$ cat config.mk
export PLATFORM = ihp-sg13g2
export DESIGN_NAME = sump_word_transmitter
export DESIGN_NICKNAME = d
export VERILOG_FILES = /design/src/rtl/sump_word_transmitter.sv
export SDC_FILE = /design/constraint.sdc
export NUM_CORES = 1
export LEC_CHECK = 0
export BUFFER_PORTS_ARGS = -buffer_cell sg13g2_buf_2
export CAP_MARGIN = 20
export CORE_MARGIN = 20
export CORE_UTILIZATION = 50
export DETAILED_ROUTE_END_ITERATION = 16
export GPL_TIMING_DRIVEN = 0
export PLACE_DENSITY = 0.71
export SYNTH_ARGS = -nofsm -noshare
export SYNTH_HDL_FRONTEND = slang
export SYNTH_SLANG_ARGS = --single-unit
$ cat constraint.sdc
create_clock -name clock -period 1.4 [get_ports clock]
set_input_delay 0.14 -clock clock [delete_from_list [all_inputs] [get_ports clock]]
set_output_delay 0.14 -clock clock [all_outputs]
set_load 0.02 [all_outputs]
$ cat src/rtl/sump_word_transmitter.sv
// Host TX path: serialises 32-bit words from the core as 8N1 UART frames, LSB byte first,
// skipping bytes whose channel group is disabled.
module sump_word_transmitter #(
    parameter int unsigned BAUD_DIV = 868
) (
    input  logic        clock,
    input  logic        reset_n,
    input  logic [31:0] dataIn,
    input  logic        send,
    input  logic [3:0]  groupDisable,
    output logic        busy,
    output logic        txd
);

    localparam int unsigned CNT_W = (BAUD_DIV > 1) ? $clog2(BAUD_DIV) : 1;
    localparam logic [CNT_W-1:0] CNT_MAX = CNT_W'(BAUD_DIV - 1);

    typedef enum logic [1:0] {IDLE, START, DATA, STOP} state_e;

    state_e           state_q, state_d;
    logic [CNT_W-1:0] cnt_q, cnt_d;
    logic [2:0]       bit_q, bit_d;
    logic [7:0]       shift_q, shift_d;
    logic [31:0]      word_q, word_d;
    logic [3:0]       mask_q, mask_d;
    logic             busy_q, busy_d;
    logic             txd_q, txd_d;

    logic [3:0]  sel_mask;
    logic [31:0] sel_word;
    logic [1:0]  sel_idx;
    logic [7:0]  sel_byte;
    logic [3:0]  rest_mask;
    logic        cnt_end;

    function automatic logic [1:0] lowest_set(input logic [3:0] m);
        if (m[0])      return 2'd0;
        else if (m[1]) return 2'd1;
        else if (m[2]) return 2'd2;
        else           return 2'd3;
    endfunction

    // In IDLE the byte is picked straight from the request; later bytes come from the latched word.
    always_comb begin
        sel_mask  = (state_q == IDLE) ? ~groupDisable : mask_q;
        sel_word  = (state_q == IDLE) ? dataIn : word_q;
        sel_idx   = lowest_set(sel_mask);
        sel_byte  = sel_word[{sel_idx, 3'b000} +: 8];
        rest_mask = sel_mask & ~(4'b0001 << sel_idx);
        cnt_end   = (cnt_q == CNT_MAX);
    end

    always_comb begin
        state_d = state_q;
        cnt_d   = cnt_q + CNT_W'(1);
        bit_d   = bit_q;
        shift_d = shift_q;
        word_d  = word_q;
        mask_d  = mask_q;
        busy_d  = busy_q;
        txd_d   = txd_q;

        case (state_q)
            IDLE: begin
                cnt_d  = '0;
                busy_d = 1'b0;
                txd_d  = 1'b1;
                // busy_q high here means a fully-masked word was just taken; hold off one cycle.
                if (send && !busy_q) begin
                    word_d = dataIn;
                    mask_d = ~groupDisable;
                    busy_d = 1'b1;
                    if (sel_mask != 4'b0000) begin
                        shift_d = sel_byte;
                        mask_d  = rest_mask;
                        state_d = START;
                        txd_d   = 1'b0;
                    end
                end
            end
            START: begin
                if (cnt_end) begin
                    cnt_d   = '0;
                    bit_d   = 3'd0;
                    state_d = DATA;
                    txd_d   = shift_q[0];
                end
            end
            DATA: begin
                if (cnt_end) begin
                    cnt_d = '0;
                    if (bit_q == 3'd7) begin
                        state_d = STOP;
                        txd_d   = 1'b1;
                    end else begin
                        bit_d   = bit_q + 3'd1;
                        shift_d = shift_q >> 1;
                        txd_d   = shift_q[1];
                    end
                end
            end
            STOP: begin
                if (cnt_end) begin
                    cnt_d = '0;
                    if (mask_q != 4'b0000) begin
                        shift_d = sel_byte;
                        mask_d  = rest_mask;
                        state_d = START;
                        txd_d   = 1'b0;
                    end else begin
                        state_d = IDLE;
                        busy_d  = 1'b0;
                    end
                end
            end
            default: begin
                state_d = IDLE;
                cnt_d   = '0;
                busy_d  = 1'b0;
                txd_d   = 1'b1;
            end
        endcase
    end

    always_ff @(posedge clock or negedge reset_n) begin
        if (!reset_n) begin
            state_q <= IDLE;
            cnt_q   <= '0;
            bit_q   <= 3'd0;
            shift_q <= 8'h00;
            word_q  <= 32'h0;
            mask_q  <= 4'b0000;
            busy_q  <= 1'b0;
            txd_q   <= 1'b1;
        end else begin
            state_q <= state_d;
            cnt_q   <= cnt_d;
            bit_q   <= bit_d;
            shift_q <= shift_d;
            word_q  <= word_d;
            mask_q  <= mask_d;
            busy_q  <= busy_d;
            txd_q   <= txd_d;
        end
    end

    assign busy = busy_q;
    assign txd  = txd_q;

endmodule

Word-level counts from Yosys, hierarchy flattened
Cells that the tools add are included.
Storage, ports and cells
  register bits after elaboration: 61
  input bits: 39
  logic and storage cells: 88
Operators by class
  add/subtract/negate cells: 2
  equality and inequality tests: 14
  shifts and indexed selects: 2
  muxes and demuxes: 43
  bitwise operators: 3
  reductions and logical operators: 16
Operators with widths (count)
  8-bit two-way mux: 6
  32-bit two-way mux: 1
  32-bit by 6-bit indexed part select with 8-bit output: 1
  8-bit case mux with 3 select lines: 1
  4-bit two-way mux: 5
  10-bit case mux with 2 select lines: 1
  2-bit two-way mux: 8
  2-bit inequality test (second input constant): 7
  1-bit two-way mux: 12
  4-bit AND reduction: 3
  10-bit by 1-bit adder with 10-bit output (second input constant): 1
  10-bit equality test (second input constant): 1
  10-bit two-way mux: 1
  3-bit two-way mux: 3
  4-bit NOT: 2
  2-bit case mux with 4 select lines: 1
  4-bit case mux with 2 select lines: 1
  4-bit nonzero test: 2
  7-bit AND reduction: 1
  3-bit case mux with 2 select lines: 1
  6-bit AND reduction: 1
  4-bit bitwise AND: 1
  2-bit equality test (second input constant): 2
  2-bit by 1-bit inequality test with 1-bit output (second input constant): 2
  14 further kinds: 15

Depth between registers and ports, before layout
Gate-level depths: netlist of the first run.
  depth after elaboration: 11
  depth in mapped cells: 8

Worst setup path after synthesis of the first run
No wires, ideal clock.
  kind: reg-to-reg
  start: register cnt_q[5]
  end: register shift_q[2]
  library setup time: 122 ps
  arrival: 1104 ps
  path slack: 174 ps
  cell stages (with the launch flop): 7
  buffers on the path: 1
  period minus slack after synthesis: 1226 ps
  path through: dfrbpq_1 and4_1 and4_1 buf_8 nand4_1 nand2_2 mux2_1
Between the ends
  cells in the longest elaborated chain, start to end: 3
RTL lines
  start, declared: line 21  | logic [CNT_W-1:0] cnt_q, cnt_d;
  start signal, assigned: line 137  | cnt_q <= cnt_d;
  10-bit equality test *: line 50  | cnt_end = (cnt_q == CNT_MAX);
  2-bit inequality test (no source line)
  7-bit AND reduction (no source line) *
  end signal, assigned: line 139  | shift_q <= shift_d;
  end, declared: line 23  | logic [7:0] shift_q, shift_d;
Mark *: on every way between the ends. The rest lies on a longest branch, timed or not.
A chain may end at the register's enable or synchronous reset.

Worst setup path after layout of the first run
  start: register mask_q[1]
  end: register shift_q[2]
Between the ends
  cells in the longest elaborated chain, start to end: 7
RTL lines
  start, declared: line 25  | logic [3:0] mask_q, mask_d;
  start signal, assigned: line 141  | mask_q <= mask_d;
  4-bit two-way mux: line 45  | sel_mask = (state_q == IDLE) ? ~groupDisable : mask_q;
  2-bit two-way mux: line 38  | else if (m[1]) return 2'd1;
  2-bit two-way mux: line 37  | if (m[0]) return 2'd0;
  32-bit by 6-bit indexed part select with 8-bit output: line 48  | sel_byte = sel_word[{sel_idx, 3'b000} +: 8];
  8-bit two-way mux (on tied branches): line 105, 73
  8-bit two-way mux (on tied branches): line 103, 69
  8-bit case mux with 3 select lines: line 63  | case (state_q)
Several ways; a longest one is shown, not always the timed one. The select of a mux whose other input is x is not followed.

==> metrics.md, run 1 <==
| Metric | Value |
|---|---|
| Final setup violating endpoints | 0 |
| Minimum clock period | about 1400 ps |
| FF+latch count, synth | 61 |
| Core box area | 11600 sq um |
| Slew @ Worst Pin | between 300 and 400 ps |
| Combinational Power Share | 0.062 |
| Root Buffer | buf_4 |
| Synth cell count leaders | dfrbpq_1, mux2_1, o21ai_1 |
| Ant. Diodes | 0 |
| Switching pwr | between 0.6 and 0.7 mW |
| Register area share after synthesis | 0.492 |
| First-pass GRT wire length | around 20000 um |
| CTS buffer count | 17 |
| Mean Syn Cell Area | 17.7 sq um |
| Row cnt | 28 |
| Detailed Routing Iterations Pass 1 | 4 |
| Via density per instance | 6.70 |
| Final ANT Viol Nets | 0 |
| Status | finished with violations |
| Switch share | 0.156 |
| Max Transition Viols Final | 0 |
| Max_slew headroom | 0.858 |
| TritonCTS clock tree | built |
| Worst setup margin | 22.4 ps |
| Worst min-delay path class | input port to flop |
| Synth top area cells | dfrbpq_1, mux2_1, o21ai_1, nor2_1, nand2_1 |
| Initial antenna violation count | 0 |
| CP Capture Type | flop |
| Top cell type by total area after synthesis | dfrbpq_1 |
| WL/cell | 29.6 um |
| Via count | 3130 |
| Crit-path max FO | 8 |
| Gpl congestion | 0.506 |
| Endpoints failing hold | 0 |
| Setup Crit Path Kind | flop to flop |
| Peak VDD IR | a little under 7 mV |
| Largest net degree at the start of global routing | 17 |
| Final wirelength | about 14000 um |
| PD cells | 520 nW/um^2 |
| Aggregate global routing overflow | 0 |
| Achievable Freq | 726 MHz |
| TNS Setup | 0 ps |
| Synth Net Count | between 300 and 400 |
| CP arrival | 1590 ps |
| Die ar. | 22600 sq um |
| Worst-Skew Late Latency | 330 ps |
| FF+latch area | 2990 sq um |
| Fin crit share | 0.984 |
| Syn. warnings | 1 |
| Layout cell share with drive strength beyond 1 | 0.197 |
| Filler cells | 541 |
| Chip width | roughly 150 um |
| Most numerous cell in the Yosys netlist | dfrbpq_1 |
| Synthesized netlist cell count | 344 |
| Clock power share | 0.339 |
| Starting Density | 0.522 |
| Pins over their fanout limit | 1 |
| All-layer global routing usage | 0.0846 |
| Worst slack, placed | -527 ps |
| Die height | 150 um |
| Leakage | 306 nW |
| Detail Placement HPWL | 9950 um |
| Critical Path RT | about 1600 ps |
| Max-cap violation count | 0 |
| Clk sinks | between 60 and 70 |
| Netlist cell types | 29 |
| Synth top area share | 0.492 |
| Maximum clock path buffer count | 2 |
| Worst Setup Start Kind | flop |
| Multi-input logic area | between 2000 and 3000 sq um |
| H-tree levels | 4 |
| Min-Delay Path Depth | 2 |
| CTS clk-pin slew, worst paths | approximately 30 ps |
| Internal | 3.39 mW |
| Clock skew | 6.65 ps |
| Failing checks | fanout limit |
| IO Count | 41 |
| Netlist Area Pre-Place | 6080 sq um |
| DRC | 0 |
| Worst reg2reg path depth | 9 |
| Drt initial violations | 273 |
| P&R area growth vs syn | 27.1% |
| Register share of total power | 0.599 |
| Vias in the first global route | 3078 |
| Nets@finish | 505 |
| # port buffers | 39 |
| Taps Inserted | 0 |
| Top FF cell, synth | dfrbpq_1 |
==> power by group through the flow <==
stage / Clock, mW / Combinational [mW] / Sequential [mW]
2_1_floorplan: 0 / 0.102 / 2.42
5_1_grt: 1.45 / 0.268 / 2.41
6_report: 1.36 / 0.249 / 2.41
3_5_place_dp: 0 / 0.200 / 2.43
3_3_place_gp: 0 / 0.186 / 2.43
4_1_cts: 1.38 / 0.216 / 2.41
==> repair_timing <==
| item | 4_1_cts | 5_1_grt |
|---|---|---|
| endpoints found under the setup margin | 45 | 32 |
| setup buffers | 7 | 10 |
| hold endpoints to repair | 8 | 16 |
| pin swaps | 6 | 13 |
| resized for setup | 23 | 18 |
| hold buffers | 8 | 16 |
==> state kept, by name (all words and copies together), names as in the netlist <==
| signal | count |
|---|---|
| mask_q | 4 |
| txd | 1 |
| bit_q | 3 |
| state_q | 2 |
| word_q | 32 |
| busy | 1 |
| cnt_q | 10 |
| shift_q | 8 |
==> critical path, cell delays in order (launching register included) <==
cell      delay (ps)
dfrbpq_1         170
buf_2             90
buf_2            160
or2_1            120
mux2_1           110
buf_2            100
buf_8             90
o21ai_1           70
a221oi_1         210
mux2_1           140
==> final cells by class <==
cell class / instances / area share
Buffer: 17 / 0.0261
Multi-Input combinational cell: 252 / 0.369
Timing Repair Buffer: 105 / 0.156
Inverter: 12 / 0.00869
Clock inverter: 3 / 0.00211
Clock buffer: 17 / 0.0507
Sequential cell: 61 / 0.387
==> cell usage in the layout, fill, tap and decap left out, types with 5 or more instances in the layout <==
cell type and n:
dlygate4sd3_1 24, a21o_1 6, o21ai_1 39, nor2_1 26
inv_1 14, xnor2_1 5, nor3_1 11, a21oi_1 13
nand2_1 24, mux2_1 45, a221oi_1 9, buf_8 27
nand2b_1 19, dfrbpq_1 61, nand3_1 18, buf_4 6
buf_2 50, buf_1 32
==> cell families after synthesis <==
kind of cell              Yosys count  synth area share
xor gates and xnor gates            9            0.0215
buffers and inverters              31            0.0409
AOI/OAI and AO/OA                  72             0.120
DFF                                61             0.492
and+or+nand+nor                   123             0.176
muxes                              48             0.150
==> path summary, 6_finish.rpt <==
path,start,end,slack (ps)
setup / recovery,mask_q[1],shift_q[2],20
min in group asynchronous,reset_n,txd,210
setup reg to reg,mask_q[1],shift_q[2],20
max in group asynchronous,reset_n,word_q[27],580
hold / removal,dataIn[18],word_q[18],20
hold reg to reg,word_q[4],word_q[4],290
==> per-layer routing <==
layer | up-vias | wire length [um] | track usage
Metal1 | 1516 | - | -
Metal2 | 1444 | 6710 | 0.208
Metal3 | 162 | 5940 | 0.137
Metal4 | 8 | 1120 | 0.00208
Metal5 | - | 55 | 0
==> per-stage QoR <==
step | cell area [sq um] | hold WS [ps] | util | power, mW | instances
floorplan | 6080 | 237 | - | 2.53 | 344
global placement | 6430 | 272 | 0.553 | 2.61 | 383
detailed placement | 6610 | 276 | 0.568 | 2.63 | 408
CTS | 7290 | 0.0295 | 0.627 | 4.00 | 442
global route | 7730 | -5.26 | 0.664 | 4.13 | 467
finish | 7730 | 16.4 | 0.664 | 4.02 | 467
Note: power is estimated with default switching activity, not from simulation.
==> run 2: changes to the inputs <==
- CELL_PAD_IN_SITES_DETAIL_PLACEMENT: not set -> 1
- CELL_PAD_IN_SITES_GLOBAL_PLACEMENT: not set -> 2
- CORE_UTILIZATION: 50 -> 40
- PLACE_DENSITY: 0.71 -> not set
- PLACE_DENSITY_LB_ADDON: not set -> 0.1
==> run 2 against run 1 <==
Against the previous run: the run still ends with fanout limit unresolved; worst setup slack gained 32 ps; global-route usage decreased by 0.67 points; die area up 18%; combinational power up 3%; via count is 4.2% lower; sequential power barely moved; non-clock buffer count is 6 higher; highest routed layer is now Metal4; clock-buffer cell count unchanged; critical path depth did not move; routed wire length increased by 8.9%; clock skew shrank 2.1 ps.
==> metrics.md, run 2 (synthesis results as in run 1) <==
| Metric | Value |
|---|---|
| Worst-Skew Late Latency | 330 ps |
| Drt initial violations | 203 |
| Initial antenna violation count | 0 |
| Maximum clock path buffer count | 2 |
| Status | finished with violations |
| TritonCTS clock tree | built |
| WL/cell | between 30 and 40 um |
| Nets@finish | about 510 |
| Multi-input logic area | around 2800 sq um |
| Minimum clock period | 1350 ps |
| Root Buffer | buf_4 |
| Most frequent cells in the layout | dfrbpq_1, buf_2, mux2_1 |
| Layout cell share with drive strength beyond 1 | 0.192 |
| Pins over their fanout limit | 1 |
| Worst Setup Start Kind | flop |
| Achievable Freq | roughly 740 MHz |
| RSZ-0062 raised after global routing | true |
| Global Route Metal2 Usage | 0.192 |
| Die height | roughly 160 um |
| Clock skew | ~4.6 ps |
| H-tree levels | 4 |
| Max Transition Viols Final | 0 |
| Gpl congestion | 0.502 |
| P&R area growth vs syn | 27.1% |
| Die ar. | 26700 sq um |
| Via density per instance | about 6.3 |
| Starting Density | 0.422 |
| Largest net degree at the start of global routing | 17 |
| Slew @ Worst Pin | 331 ps |
| Cell breakdown of the critical path | buf_8 > or2_2 > buf_2 > o21ai_1 > buf_2 > buf_1 > mux4_1 > a221oi_1 > o21ai_1 |
| Vias in the first global route | 3186 |
| Most flops, register | word_q |
| CP Launch Point | state_q[1] |
| Via count | 2997 |
| Setup Crit Path Kind | flop to flop |
| Clk sinks | between 60 and 70 |
| GRT busiest layer | Metal2 |
| Aggregate global routing overflow | 0 |
| Chip width | 163 um |
| Fin crit share | 0.961 |
| IO Count | 41 |
| Biggest regs | word_q (32), cnt_q (10), shift_q (8) |
| Final ANT Viol Nets | 0 |
| FF+latch area | 2990 sq um |
| First-pass GRT wire length | 22600 um |
| Peak VDD IR | 7.06 mV |
| CTS buffer count | 17 |
| Metal4 Use GR | 0 |
| PD cells | 523 nW/um^2 |
| Critical Path RT | around 1600 ps |
| CP max stage delay | 200 ps |
| Max_slew headroom | 0.868 |
| TNS Setup | 0 ps |
| CTS clk-pin slew, worst paths | 30 ps |
| Metal3 usage | 0.127 |
| Ant. Diodes | 0 |
| Crit-path max FO | 6 |
| WP buf/inv | 4 |
| Leakage | between 400 and 500 nW |
| Placed Instances | 408 |
| Largest register FFs | 32 |
| Max-cap violation count | 0 |
| CP arrival | 1550 ps |
| Final setup violating endpoints | 0 |
| Non-filler cells, final | 473 |
| Taps Inserted | 0 |
| FF-to-FF Start | state_q[1] |
| Core box area | 14400 sq um |
| Final wirelength | ~15000 um |
| Commonest non-fill, non-tap cell in the layout | dfrbpq_1 |
| Row cnt | 31 |
| Detailed Routing Iterations Pass 1 | 4 |
| Family with the most delay on the worst path | compound AO/OA/AOI/OAI gates |
| DRC | 0 |
| Final core utilization | 0.536 |
| Critical-path top delay cell | a221oi_1 |
| Worst min-delay path class | input port to flop |
| Detail Placement HPWL | 11100 um |
| Filler cells | 939 |
| Endpoints failing hold | 0 |
| Worst hold path startpoint | dataIn[24] |
| Failing checks | fanout limit |
| CP Capture Type | flop |
| # port buffers | 39 |
| All-layer global routing usage | 0.0779 |
-- run 2: cell count changes in the layout (fill, tap and decap cells not counted), moves of 2 or more --
cell / previous run / this run
buf_2: 50 / 56
buf_1: 32 / 36
buf_4: 6 / 3
dlygate4sd3_1: 24 / 26
buf_8: 27 / 24
-- run 2: final timing paths --
kind	to	slack, ps	cells past startpoint
max in group asynchronous	bit_q[0]	590	4
min reg2reg	shift_q[0]	290	2
min in group asynchronous	word_q[29]	220	2
min	word_q[24]	10	2
max reg2reg	shift_q[1]	50	9
max	shift_q[1]	50	9
-- run 2: layout make-up --
cell class,instances,area share
sequential,61,0.387
multi-input combinational,252,0.369
timing repair buffer,111,0.163
clock buffer,17,0.0507
buffer,17,0.0202
inverter,12,0.00846
clock inverter,3,0.00211
-- run 2: metrics by stage --
step | instance area [sq um] | setup WS, ps | power [mW] | hold slack (ps)
2_1_floorplan | 6080 | 174 | 2.53 | 237
3_3_place_gp | 6430 | -167 | 2.62 | 273
3_5_place_dp | 6610 | -604 | 2.63 | 282
4_1_cts | 7260 | 11.5 | 4.02 | 0.121
5_1_grt | 7720 | -88.2 | 4.16 | 0.192
6_report | 7720 | 54.5 | 4.04 | 14.0
-- run 2: report_power, final --
part	internal (mW)	total [mW]	switching [mW]
Clock	0.866	1.38	0.510
Sequential	2.39	2.41	0.0194
Combinational	0.144	0.257	0.113
Total	3.40	4.04	0.643
-- run 2: per-layer routing --
metal	part of all wire	routed length, um	vias up
Metal5	0	0	-
Metal3	0.44	6670	48
Metal2	0.54	8100	1422
Metal1	-	-	1527
Metal4	0.018	274	0
-- run 2: what timing repair did --
| item | 4_1_cts | 5_1_grt |
|---|---|---|
| hold endpoints to repair | 5 | 21 |
| pin swaps | 9 | 10 |
| resized for setup | 24 | 10 |
| setup buffers | 11 | 10 |
| cloned | 0 | 0 |
| hold buffers | 5 | 21 |
| setup endpoints to repair | 44 | 23 |
==> run 3: changes to the inputs <==
- GPL_TIMING_DRIVEN: 0 -> 1
- RECOVER_POWER: not set -> 100
==> run 3 against run 2 <==
Against the previous run: the run still ends with fanout limit unresolved; non-clock buffer count fell by 16; register-to-register slack improved by 50 ps; critical endpoint is now word_q[26]; final cell count fell by 3.4%; flip-flop and latch count did not move; die area did not move; fmax rose by 3.7%.
==> metrics.md, run 3 (synthesis results as in run 1) <==
| Metric | Value |
|---|---|
| Status | finished with violations |
| Failing checks | fanout limit |
| Max_slew headroom | 0.877 |
| Wl on Metal2 | around 7300 um |
| First-pass GRT wire length | around 21000 um |
| Worst Setup Start Kind | flop |
| DRC | 0 |
| Core box area | approximately 14000 sq um |
| CTS buffer count | 17 |
| Chip width | around 160 um |
| Max-cap violation count | 0 |
| Worst hold path startpoint | dataIn[30] |
| CTS clk-pin slew, worst paths | 30 ps |
| Minimum clock period | 1300 ps |
| Endpoints failing hold | 0 |
| TritonCTS clock tree | built |
| Aggregate global routing overflow | 0 |
| Root Buffer | buf_4 |
| # port buffers | 40 |
| Detail Placement HPWL | 10600 um |
| Layout cell share with drive strength beyond 1 | 0.136 |
| Final setup violating endpoints | 0 |
| Final ANT Viol Nets | 0 |
| Commonest non-fill, non-tap cell in the layout | dfrbpq_1 |
| Placed Instances | 411 |
| Starting Density | 0.422 |
| Crit-path max FO | 7 |
| Initial antenna violation count | 0 |
| Taps Inserted | 0 |
| Worst min-delay path class | input port to flop |
| Pins over their fanout limit | 1 |
| Slew @ Worst Pin | 309 ps |
| Die ar. | approximately 27000 sq um |
| Worst slack, placed | between 100 and 150 ps |
| Most flops, register | word_q |
| Multi-input logic area | 2850 sq um |
| FF+latch area | 2990 sq um |
| CP Launch Point | state_q[0] |
| WL/cell | between 20 and 30 um |
| Worst-Skew Late Latency | 330 ps |
| PD cells | ~540 nW/um^2 |
| Non-filler cells, final | 457 |
| CP arrival | 1510 ps |
| Detail Route Metal3 WL | 6210 um |
| Row cnt | 31 |
| Wire length on Metal4 | ~120 um |
| Worst setup margin | 103 ps |
| Final core utilization | 0.516 |
| Biggest regs | word_q (32), cnt_q (10), shift_q (8) |
| Largest register FFs | 32 |
| P&R area growth vs syn | 22.2% |
| Most frequent cells in the layout | dfrbpq_1, buf_1, mux2_1 |
| Clk sinks | 61 |
| Tot Pwr | 4.04 mW |
| IO Count | 41 |
| Max Transition Viols Final | 0 |
| TNS Setup | 0 ps |
| Gpl congestion | 0.500 |
| Vias in the first global route | between 3k and 4k |
| Die height | between 150 and 200 um |
| Maximum clock path buffer count | 2 |
| Setup Crit Path Kind | flop to flop |
| Largest net degree at the start of global routing | 17 |
| Via count | 2888 |
| Clock skew | 7.62 ps |
| CP Capture Type | flop |
| All-layer global routing usage | 0.0707 |
| Via density per instance | 6.32 |
| Filler cells | 944 |
| FF-to-FF Start | state_q[0] |
| Achievable Freq | 771 MHz |
| Peak VDD IR | ~6.2 mV |
| Critical Path RT | 1620 ps |
| Drt initial violations | ~100 |
| Ant. Diodes | 0 |
| Fin crit share | 0.927 |
| Final wirelength | 13600 um |
| H-tree levels | 4 |
| RSZ-0062 raised after global routing | false |
| Leakage | 445 nW |
| Detailed Routing Iterations Pass 1 | 4 |
| Nets@finish | between 400 and 500 |
run 3: cell count changes in the layout (fill, tap and decap cells not counted), moves of 2 or more:
cell   delta
buf_1    +11
buf_2    -17
buf_4     -2
buf_8     -8
run 3: power by group:
part / switching [mW] / internal (mW) / total (mW)
clock network: 0.507 / 0.866 / 1.37
logic: 0.112 / 0.141 / 0.253
registers: 0.0225 / 2.39 / 2.41
total: 0.642 / 3.40 / 4.04
run 3: worst max-delay path, stage by stage (launching register included):
cell	delay, ps
dfrbpq_1	250
or2_1	150
or2_1	190
buf_1	190
buf_1	200
mux2_1	200
run 3: timing repair:
item                       CTS  global route
setup endpoints to repair    0             5
hold buffers                 7            19
resized for setup            0             2
setup buffers                0             0
hold endpoints to repair     7            19
run 3: stage by stage:
stage	area, sq um	hold WS [ps]
CTS	7140	0.229
global route	7430	1.03
global placement	6620	275
floorplan	6080	237
finish	7430	14.4
detailed placement	6620	281
run 3: per-layer routing:
layer / part of all wire / GRT usage / up-vias
Metal1: - / - / 1501
Metal2: 0.53 / 0.169 / 1362
Metal3: 0.46 / 0.119 / 25
Metal4: 0.0089 / 0 / 0
Metal5: 0 / 0 / -
run 3: worst paths after layout:
| check | cells after the start | to | slack (ps) |
|---|---|---|---|
| worst max-delay path | 5 | word_q[26] | 100 |
| worst min register to register | 2 | word_q[6] | 290 |
| min in group asynchronous | 1 | word_q[26] | 110 |
| max in group asynchronous | 3 | cnt_q[5] | 750 |
| worst max register to register | 5 | word_q[26] | 100 |
| worst min-delay path | 2 | word_q[30] | 10 |
run 3: cell type report:
cell class	count	share of cell area
clock inverter	3	0.00220
clock buffer	17	0.0527
timing repair buffer	112	0.151
inverter	12	0.00879
multi-input combinational	252	0.383
sequential	61	0.402
